**config.mk**
```make
export PLATFORM = ihp-sg13g2
export DESIGN_NAME = bw_to_gray_unpacker
export DESIGN_NICKNAME = d
export VERILOG_FILES = /design/src/rtl/bw_to_gray_unpacker_pkg.sv /design/src/rtl/bw_to_gray_unpacker_line_counter.sv /design/src/rtl/bw_to_gray_unpacker.sv
export SDC_FILE = /design/constraint.sdc
export NUM_CORES = 1
export LEC_CHECK = 0
export BUFFER_PORTS_ARGS = -buffer_cell sg13g2_buf_1
export CAP_MARGIN = 5
export CORE_MARGIN = 20
export CORE_UTILIZATION = 25
export DETAILED_ROUTE_END_ITERATION = 12
export GPL_TIMING_DRIVEN = 0
export PLACE_DENSITY_LB_ADDON = 0.3
export SLEW_MARGIN = 30
export SYNTH_ARGS = -nofsm -noshare
export SYNTH_HDL_FRONTEND = slang
export SYNTH_SLANG_ARGS = --single-unit
```
**constraint.sdc**
```tcl
create_clock -name clk_i -period 1.2 [get_ports clk_i]
set_input_delay 0.18 -clock clk_i [delete_from_list [all_inputs] [get_ports clk_i]]
set_output_delay 0.18 -clock clk_i [all_outputs]
set_load 0.05 [all_outputs]
```
**src/rtl/bw_to_gray_unpacker_pkg.sv**
```systemverilog
// Shared definitions for the binary<->gray pixel paths (threshold/packer and
// unpacker): pixel/byte widths, FSM state encoding, bit-to-level mapping.
package bw_to_gray_unpacker_pkg;

  localparam int GRAY_W = 8;
  localparam int PACK_W = 8;

  // FSM encoding kept as plain constants so older tools can share it.
  localparam logic [0:0] ST_IDLE = 1'b0;  // no pixel held
  localparam logic [0:0] ST_EMIT = 1'b1;  // shift reg holds pending pixels

  // A 0 pixel becomes the low level, a 1 pixel the high level.
  function automatic logic [GRAY_W-1:0] bit_to_gray(input logic              b,
                                                     input logic [GRAY_W-1:0] lo,
                                                     input logic [GRAY_W-1:0] hi);
    return b ? hi : lo;
  endfunction

endpackage

```
**src/rtl/bw_to_gray_unpacker_line_counter.sv**
```systemverilog
// Column counter for a pixel line: counts transferred pixels, wraps at
// LINE_WIDTH-1, and flags whether the next pixel to be presented is the
// last one of the line.
module bw_line_counter #(
  parameter int LINE_WIDTH = 640
) (
  input  logic clk_i,
  input  logic rst_i,
  input  logic en_i,
  input  logic i_adv,
  output logic o_last_nxt
);

  localparam int            CW   = (LINE_WIDTH > 1) ? $clog2(LINE_WIDTH) : 1;
  localparam logic [CW-1:0] LAST = CW'(LINE_WIDTH - 1);

  logic [CW-1:0] r_col;
  logic [CW-1:0] w_col_nxt;

  // Column the next presented pixel will occupy (this cycle's advance applied).
  always_comb begin
    w_col_nxt = r_col;
    if (i_adv) w_col_nxt = (r_col == LAST) ? '0 : r_col + CW'(1);
  end

  assign o_last_nxt = (w_col_nxt == LAST);

  // Advance per transferred pixel; frozen when the block is disabled.
  always_ff @(posedge clk_i or negedge rst_i) begin
    if (!rst_i)     r_col <= '0;
    else if (en_i)  r_col <= w_col_nxt;
  end

endmodule

```
**src/rtl/bw_to_gray_unpacker.sv**
```systemverilog
// Expands packed binary pixels (8 per byte) into 8-bit gray pixels with
// valid/ready on both sides. A line end cuts the current byte short so every
// line starts on a byte boundary.
module bw_to_gray_unpacker
  import bw_to_gray_unpacker_pkg::*;
#(
  parameter int LINE_WIDTH = 640,
  parameter bit MSB_FIRST  = 1'b1
) (
  input  logic              clk_i,
  input  logic              rst_i,
  input  logic              en_i,
  input  logic [PACK_W-1:0] veri_i,
  input  logic              veri_valid_i,
  output logic              veri_ready_o,
  input  logic [GRAY_W-1:0] low_level_i,
  input  logic [GRAY_W-1:0] high_level_i,
  output logic [GRAY_W-1:0] veri_o,
  output logic              veri_valid_o,
  input  logic              veri_ready_i,
  output logic              line_end_o
);

  logic [0:0]        r_state;
  logic [PACK_W-1:0] r_shift;
  logic [GRAY_W-1:0] r_lo;
  logic [GRAY_W-1:0] r_hi;
  logic [GRAY_W-1:0] r_veri;
  logic [3:0]        r_bits_left;  // pixels of the byte not yet transferred, incl. veri_o
  logic              r_valid;
  logic              r_line_end;

  logic              w_xfer;
  logic              w_last_px;
  logic              w_accept;
  logic              w_last_nxt;
  logic              w_first_bit;
  logic              w_next_bit;
  logic [PACK_W-1:0] w_in_rest;
  logic [PACK_W-1:0] w_sh_rest;

  assign w_xfer    = en_i & r_valid & veri_ready_i;
  // A byte finishes on its 8th pixel or early on a line end.
  assign w_last_px = w_xfer & ((r_bits_left == 4'd1) | r_line_end);

  assign veri_ready_o = rst_i & en_i & ((r_state == ST_IDLE) | w_last_px);
  assign w_accept     = en_i & veri_valid_i & veri_ready_o;

  assign w_first_bit = MSB_FIRST ? veri_i[PACK_W-1]  : veri_i[0];
  assign w_next_bit  = MSB_FIRST ? r_shift[PACK_W-1] : r_shift[0];
  assign w_in_rest   = MSB_FIRST ? {veri_i[PACK_W-2:0], 1'b0}  : {1'b0, veri_i[PACK_W-1:1]};
  assign w_sh_rest   = MSB_FIRST ? {r_shift[PACK_W-2:0], 1'b0} : {1'b0, r_shift[PACK_W-1:1]};

  bw_line_counter #(.LINE_WIDTH(LINE_WIDTH)) u_line_counter (
    .clk_i      (clk_i),
    .rst_i      (rst_i),
    .en_i       (en_i),
    .i_adv      (w_xfer),
    .o_last_nxt (w_last_nxt)
  );

  // FSM + shift reg: load a byte (first pixel straight to the output
  // register), step one pixel per transfer, drop to IDLE when the byte ends.
  always_ff @(posedge clk_i or negedge rst_i) begin
    if (!rst_i) begin
      r_state     <= ST_IDLE;
      r_shift     <= '0;
      r_lo        <= '0;
      r_hi        <= '0;
      r_veri      <= '0;
      r_bits_left <= '0;
      r_valid     <= 1'b0;
      r_line_end  <= 1'b0;
    end else if (en_i) begin
      if (w_accept) begin
        r_state     <= ST_EMIT;
        r_lo        <= low_level_i;
        r_hi        <= high_level_i;
        r_veri      <= bit_to_gray(w_first_bit, low_level_i, high_level_i);
        r_shift     <= w_in_rest;
        r_bits_left <= 4'd8;
        r_valid     <= 1'b1;
        r_line_end  <= w_last_nxt;
      end else if (w_last_px) begin
        r_state     <= ST_IDLE;
        r_shift     <= '0;
        r_bits_left <= '0;
        r_valid     <= 1'b0;
        r_line_end  <= 1'b0;
      end else if (w_xfer) begin
        r_veri      <= bit_to_gray(w_next_bit, r_lo, r_hi);
        r_shift     <= w_sh_rest;
        r_bits_left <= r_bits_left - 4'd1;
        r_line_end  <= w_last_nxt;
      end
    end
  end

  assign veri_o       = r_veri;
  assign veri_valid_o = r_valid;
  assign line_end_o   = r_line_end;

endmodule

```
==> qor.csv, run 1 <==
metric;value;unit
wl;8.61;mm
finalHoldViolCount;0;
reg2reg_slack;20;ps
hold_ws;108;ps
slew_violations;0;
grt_max_degree;9;
cts.sink_count;47;
synth_area_leaders;dfrbpq_1 56%, mux2_1 11%, o21ai_1 4.6%, nand2_1 4.6%, a21oi_1 3.5%;
gr-total-overflow;0;
worst_ep_required_time;1020;ps
synth_cell_types;24;
num_rows;33;
routed-wl-metal3;3.57;mm
ioPinCount;40;
synth.top_cell.area_share;55.7;%
dieWidth;169;um
hp-class;primary input to flip-flop;
synth_ff_type;dfrbpq_1;
insertion_delay;240;ps
cts.clk_slew.worst_paths;40;ps
worstSetupPathType;flip-flop to output port;
synthesis.area;4140;sq um
htreeDepth;3;
drive_above_1_share;11.5;%
arrival;1000;ps
hold_buffers;0;
maxClockFrequency;845;MHz
taps;0;
ctsRootBufferMaster;buf_4;
switchingPower;1.38;mW
vias_per_cell;5.89;
die_h;169;um
dp_hpwl;6.34;mm
cts_inserted_buffers;9;
p_int;3.96;mW
crit_path_end_kind;output port;
leakagePower;706;nW
drc;0;
dr.pass1.iters;4;
cp-start-kind;flip-flop;
place_inst;281;
stdcell_area;5070;sq um
relSlewSlack;89.4;%
mostFrequentLayoutCells;82 x buf_1, 43 x dfrbpq_1, 26 x nand2_1;
netlist_instances;224;
final_nets;346;
antenna_left;0;
dieArea;28400;sq um
grt_pass1_wl;13.8;mm
diodes;0;
power.share.clock;13.1;%
dr_total_vias;1897;
yosys.area.top_type;dfrbpq_1;
coreArea;16000;sq um
final_cells;322;
area_growth;22.5;%
min_period;1180;ps
detail_route.iter0.violations;93;
finalWeightedCongestion;0.475;
final_common_cell;buf_1;
grt_setup_unrepaired;true;
pwr-share-comb;26.1;%
setup_violations;0;
ys_seq_area_share;55.7;%
avgSynthCellArea;18.5;sq um
p_sw_share;25.8;%
wl_metal4;272;um
start_util;25.9;%
max_cap_violations;0;
critPathMaxFanout;4;
antenna_found_initial;0;
io_buffers;38;
syn_nets;253;
vdd_ir_drop_max;0.00682;V
cts_tree;done;
synth_seq_cells;47;
drv_fanout;0;
worst_pin_slew;266;ps
yosys_warnings;1;
wl_metal2;4.74;mm
skew;5.33;ps
seqPwrFrac;60.8;%
wl_per_cell;26.7;um
grt_util_all_layers;4.39;%
timing.final.crit_share;98.6;%
cellPowerDensity;1050;nW/um^2
clk_path_buf_depth;2;
dpl_cell_area;4550;sq um
run_status;completed;
grt_pass1_vias;1999;
sequential cells by signal, indices dropped and copies added (netlist names):
signal and count:
veri_valid_o 1, veri_o 8, r_lo 8, r_bits_left 4, r_hi 8, u_line_counter.r_col 10
r_shift 7, line_end_o 1
Yosys cell counts (2+ instances only):
cell type  instances
dfrbpq_1          47
nand2_1           26
mux2_1            25
o21ai_1           21
a21oi_1           16
inv_1             15
buf_1             10
and2_1             9
nor3_1             9
xnor2_1            9
a221oi_1           7
nand3_1            6
nor2b_1            5
nand4_1            4
nor2_1             3
and3_1             2
buf_2              2
nand2b_1           2
through the flow:
step / worst slack [ps] / total power, mW / util (%) / setup TNS (ps)
2_1_floorplan: -99.7 / 4.15 / - / -99.7
3_3_place_gp: -1560 / 4.48 / 27.6 / -77950
3_5_place_dp: -961 / 4.54 / 28.5 / -27480
4_1_cts: -23.0 / 5.33 / 31.3 / -23.0
5_1_grt: -104 / 5.63 / 31.7 / -176
6_report: 16.8 / 5.33 / 31.7 / 0
what timing repair did:
action | 4_1_cts | 5_1_grt
pin swaps | 7 | 7
setup buffers | 20 | 10
setup endpoints to repair | 38 | 33
gates resized for setup | 32 | 7
logic make-up (layout without fill, tap and decap cells):
group | after synthesis | after routing | share of synthesized area (%)
AND/OR/NAND/NOR | 70 | 70 | 14.8
flip-flops | 47 | 47 | 55.7
AO/OA/AOI/OAI | 45 | 45 | 10.9
buffers and inverters | 27 | 125 | 4.17
multiplexers | 25 | 25 | 11.0
XOR/XNOR | 10 | 10 | 3.51
path summary, 6_finish.rpt:
path,start,end,cells past startpoint
hold reg to reg,u_line_counter.r_col[3],u_line_counter.r_col[3],1
max in group asynchronous,rst_i,r_shift[4],3
hold / removal,veri_i[0],r_shift[1],3
setup reg to reg,veri_valid_o,line_end_o,6
min in group asynchronous,rst_i,r_shift[6],1
setup / recovery,r_bits_left[0],veri_ready_o,5
per-layer routing:
layer   up-vias  track usage [%]  share of wire (%)
Metal5        -                0               0.26
Metal4        2                0                3.2
Metal3       45             6.26                 41
Metal2      844             12.0                 55
Metal1     1006                -                  -
area by class of cell:
class	instances	area (sq um)
clock inverters	1	5.44
repair buffers	84	720
clock buffers	15	174
flip-flops and latches	47	2310
multi-input cells	150	1680
plain buffers	10	98.0
fillers	1056	10900
inverters	15	81.6
power groups by stage:
stage | clock network [mW] | registers, mW | logic (mW)
2_1_floorplan | 0 | 3.45 | 0.702
4_1_cts | 0.722 | 3.25 | 1.37
3_5_place_dp | 0 | 3.28 | 1.26
3_3_place_gp | 0 | 3.27 | 1.21
5_1_grt | 0.783 | 3.29 | 1.55
6_report | 0.696 | 3.24 | 1.39
critical path: stages (launching register included):
cell and delay (ps):
dfrbpq_2 190, nor2b_2 100, a21oi_2 90, o21ai_1 130
and3_1 170, buf_8 90
(Power assumes the default switching activity.)
==> inputs of run 2 (changes only) <==
==> constraint.sdc (replaced) <==
create_clock -name clk_i -period 1.2 [get_ports clk_i]
set_input_delay 0.06 -clock clk_i [delete_from_list [all_inputs] [get_ports clk_i]]
set_output_delay 0.06 -clock clk_i [all_outputs]
set_load 0.05 [all_outputs]
==> qor.csv, run 2 (synthesis gave the netlist of run 1 again) <==
metric;value;unit
run_status;finished with violations;
violations;negative setup slack;
setup_tns;-6.83;ps
gr-total-overflow;0;
start_util;25.9;%
rr_worst_depth;6;
crit_chain;nand4_1 > nor2_2 > and4_2 > nand4_1 > a221oi_1 > nand2b_1;
seqPwrFrac;60.9;%
timing.final.crit_share;101;%
worstSetupPathType;flip-flop to flip-flop;
grt_setup_unrepaired;true;
arrival;1330;ps
grt_pass1_vias;1968;
dr.pass1.iters;4;
reg2reg_slack;-7;ps
critPathMaxFanout;4;
dpl_cell_area;4550;sq um
final_nets;342;
dp_hpwl;6.34;mm
detail_route.iter0.violations;93;
path_delay_family;simple AND/OR/NAND/NOR gates;
min_path_cells;2;
clk_path_buf_depth;2;
crit_path_end_kind;flip-flop;
die_h;169;um
insertion_delay;240;ps
io_buffers;38;
regMostFlops;u_line_counter.r_col;
worst_ep_required_time;1320;ps
final_common_cell;buf_1;
drive_above_1_share;11.9;%
cellPowerDensity;1050;nW/um^2
grt_max_degree;9;
hp-start;high_level_i[0];
cts_inserted_buffers;9;
min_period;1210;ps
htreeDepth;3;
crit_path_start;u_line_counter.r_col[0];
wl;8.60;mm
mostFrequentLayoutCells;75 x buf_1, 44 x dfrbpq_1, 26 x nand2_1;
num_rows;33;
largest_register_ff_count;10;
drv_fanout;0;
ioPinCount;40;
antenna_found_initial;0;
area_growth;22.2;%
finalWeightedCongestion;0.475;
antenna_left;0;
total_power;5.33;mW
grt_pass1_wl;13.6;mm
cts.sink_count;47;
relSlewSlack;89.4;%
stdcell_area;5050;sq um
max_cap_violations;0;
drc;0;
worstReg2RegEnd;line_end_o;
taps;0;
switchingPower;1.37;mW
cp.buffers_inverters;0;
leakagePower;706;nW
critPathMaxStageDelay;210;ps
worst_pin_slew;267;ps
hold_end;r_hi[0];
fillers;1056;
ctsRootBufferMaster;buf_4;
cp-start-kind;flip-flop;
cp_common_cell;nand4_1;
dieWidth;169;um
cp_num_cells;6;
p_sw_share;25.8;%
diodes;0;
maxClockFrequency;829;MHz
slew_violations;0;
finalWorstSetupSlack;-6.83;ps
cts.clk_slew.worst_paths;50;ps
grt_util_all_layers;4.36;%
dieArea;28400;sq um
crit_path_top_delay_cell;dfrbpq_2;
power.share.clock;13.1;%
setup_violations;1;
finalHoldViolCount;0;
cts_tree;done;
hp-class;primary input to flip-flop;
dr_total_vias;1857;
vdd_ir_drop_max;0.00688;V
wl_per_cell;27.0;um
skew;4.41;ps
worstReg2RegStart;u_line_counter.r_col[0];
p_int;3.95;mW
seq_area;2310;sq um
pwr-share-comb;26.0;%
vias_per_cell;5.84;
multiInputGateArea;1680;sq um
coreArea;16000;sq um
-- run 2: cell types whose count changed in the layout (fill, tap and decap cells not counted) --
cell / previous run / this run
buf_1: 82 / 75
buf_2: 9 / 10
buf_4: 12 / 13
dfrbpq_1: 43 / 44
dfrbpq_2: 4 / 3
dlygate4sd3_1: 0 / 1
-- run 2: area by class of cell --
type                            instances  share of cell area, %
Sequential cell                        47                   45.7
Multi-Input combinational cell        150                   33.2
Timing Repair Buffer                   80                   14.0
Clock buffer                           15                   3.45
Buffer                                 10                   1.94
Inverter                               15                   1.62
Clock inverter                          1                  0.108
-- run 2: per-layer routing --
layer / GRT usage [%] / up-vias / routed length [um]
Metal2: 11.9 / 830 / 4800
Metal3: 6.20 / 32 / 3560
Metal5: 0 / - / 0
Metal1: - / 995 / -
Metal4: 0 / 0 / 233
-- run 2: worst max path at each step --
stage | endpoint | slack [ps]
after floorplan | line_end_o | -100
after global placement | r_shift[1] | -1440
after detailed placement | veri_o[7] | -840
after CTS | line_end_o | -30
after global routing | line_end_o | -120
final | line_end_o | -7
-- run 2: power groups by stage --
stage | registers [mW] | logic [mW] | clock network, mW
6_report | 3.25 | 1.39 | 0.697
5_1_grt | 3.30 | 1.55 | 0.783
4_1_cts | 3.26 | 1.32 | 0.722
3_5_place_dp | 3.28 | 1.26 | 0
3_3_place_gp | 3.27 | 1.21 | 0
2_1_floorplan | 3.45 | 0.702 | 0
-- run 2: metrics by stage --
step / cells / worst slack (ps) / utilization [%] / hold slack [ps]
floorplan: 224 / -99.7 / - / 156
global placement: 262 / -1440 / 27.6 / 230
detailed placement: 281 / -841 / 28.5 / 221
CTS: 306 / -25.9 / 30.8 / 16.7
global route: 318 / -119 / 31.6 / 7.21
finish: 318 / -6.83 / 31.6 / 25.0
-- run 2: timing repair --
item,in CTS,in global routing
setup buffers,10,13
hold buffers,1,0
hold endpoints to repair,1,0
gates resized for setup,28,9
setup endpoints to repair,38,31
pin swaps,5,8
==> inputs of run 3 (changes only) <==
--- a/config.mk
+++ b/config.mk
@@ -8,7 +8,7 @@
 export BUFFER_PORTS_ARGS = -buffer_cell sg13g2_buf_1
 export CAP_MARGIN = 5
 export CORE_MARGIN = 20
-export CORE_UTILIZATION = 25
+export CORE_UTILIZATION = 35
 export DETAILED_ROUTE_END_ITERATION = 12
 export GPL_TIMING_DRIVEN = 0
 export PLACE_DENSITY_LB_ADDON = 0.3
==> qor.csv, run 3 (synthesis gave the netlist of run 1 again) <==
metric;value;unit
cellPowerDensity;1050;nW/um^2
crit_path_start;u_line_counter.r_col[1];
wl_per_cell;26.0;um
cts_inserted_buffers;9;
dr_total_vias;1866;
grt_util_all_layers;5.27;%
vdd_ir_drop_max;0.0154;V
final_util;44.2;%
total_power;5.32;mW
regMostFlops;u_line_counter.r_col;
taps;0;
insertion_delay;230;ps
final_nets;341;
place_inst;281;
htreeDepth;3;
antenna_found_initial;0;
power.share.clock;13.2;%
dieArea;22100;sq um
detail_route.iter0.violations;126;
leakagePower;427;nW
hold_buffers;0;
skew;7.07;ps
coreArea;11500;sq um
final_common_cell;buf_1;
min_path_cells;3;
drive_above_1_share;11.4;%
area_growth;22.7;%
timing.final.crit_share;96.8;%
worstSetupPathType;flip-flop to flip-flop;
maxClockFrequency;861;MHz
fillers;699;
run_status;completed;
worst_ep_required_time;1310;ps
crit_path_end_kind;flip-flop;
grt_setup_unrepaired;true;
diodes;0;
hp-class;primary input to flip-flop;
wl;8.23;mm
worstReg2RegStart;u_line_counter.r_col[1];
rr_worst_depth;6;
hp-start;veri_i[0];
p_sw_share;25.9;%
slew_violations;0;
vias_per_cell;5.89;
pwr-share-comb;25.9;%
antenna_left;0;
dieWidth;149;um
dp_hpwl;5.97;mm
seq_area;2310;sq um
io_buffers;38;
dr.pass1.iters;4;
die_h;149;um
grt_pass1_wl;12.8;mm
arrival;1270;ps
seqPwrFrac;60.9;%
cts.clk_slew.worst_paths;50;ps
min_period;1160;ps
drv_fanout;0;
cp-start-kind;flip-flop;
multiInputGateArea;1670;sq um
drc;0;
mostFrequentLayoutCells;76 x buf_1, 44 x dfrbpq_1, 26 x nand2_1;
critPathMaxFanout;4;
relSlewSlack;88.6;%
cts.sink_count;47;
max_cap_violations;0;
gr-total-overflow;0;
grt_pass1_vias;1989;
finalWeightedCongestion;0.480;
ioPinCount;40;
grt_max_degree;9;
num_rows;28;
start_util;36.0;%
p_int;3.94;mW
finalHoldViolCount;0;
clk_path_buf_depth;2;
switchingPower;1.38;mW
worst_pin_slew;285;ps
ctsRootBufferMaster;buf_4;
setup_violations;0;
largest_register_ff_count;10;
cts_tree;done;
final_cells;317;
==> run 3: changes by cell type in the layout (fill, tap and decap cells not counted) <==
cell	change
buf_1	+1
buf_8	+4
buf_2	-2
nor2b_2	-1
nor2b_1	+1
dlygate4sd3_1	-1
buf_4	-3
==> run 3: power by group through the flow <==
stage | combinational, mW | clock [mW] | sequential, mW
5_1_grt | 1.51 | 0.782 | 3.28
6_report | 1.38 | 0.702 | 3.24
3_3_place_gp | 1.20 | 0 | 3.27
3_5_place_dp | 1.25 | 0 | 3.28
2_1_floorplan | 0.702 | 0 | 3.45
4_1_cts | 1.34 | 0.716 | 3.24
==> run 3: cell type report <==
class	count	area share (%)
flip-flops and latches	47	45.5
multi-input cells	150	33.0
repair buffers	79	14.2
clock buffers	15	3.43
plain buffers	10	2.18
inverters	15	1.61
clock inverters	1	0.107
==> run 3: what timing repair did <==
action,CTS,global route
cloned,0,0
endpoints found under the setup margin,36,31
setup buffers,16,9
pin swaps,7,8
gates resized for setup,23,15
==> run 3: per-layer routing <==
layer | track usage, % | vias to the layer above | wire, um
Metal5 | 0 | - | 28
Metal2 | 13.2 | 841 | 4470
Metal1 | - | 1000 | -
Metal4 | 0.0212 | 2 | 168
Metal3 | 8.39 | 23 | 3570
==> run 3: stage by stage <==
step | area [sq um] | hold WS, ps | setup TNS (ps) | setup slack, ps
5_1_grt | 5070 | 7.35 | -112 | -66.4
3_5_place_dp | 4550 | 245 | -17540 | -694
4_1_cts | 4940 | 6.34 | 0 | 1.96
6_report | 5070 | 16.6 | 0 | 38.5
3_3_place_gp | 4420 | 252 | -63960 | -1370
2_1_floorplan | 4140 | 156 | -99.7 | -99.7
==> run 3: final timing paths <==
check / to / slack, ps
worst max-delay path: line_end_o / 40
worst min-delay path: r_shift[1] / 20
worst max register to register: line_end_o / 40
worst min register to register: u_line_counter.r_col[3] / 290
max in group asynchronous: u_line_counter.r_col[9] / 680
min in group asynchronous: u_line_counter.r_col[5] / 310
==> run 3: critical path, stage by stage, from the launching register on <==
cell and delay, ps:
dfrbpq_1 220, nand3_1 140, nor2_2 90, and4_2 180, nand4_1 140, a221oi_1 180
nand2b_1 100
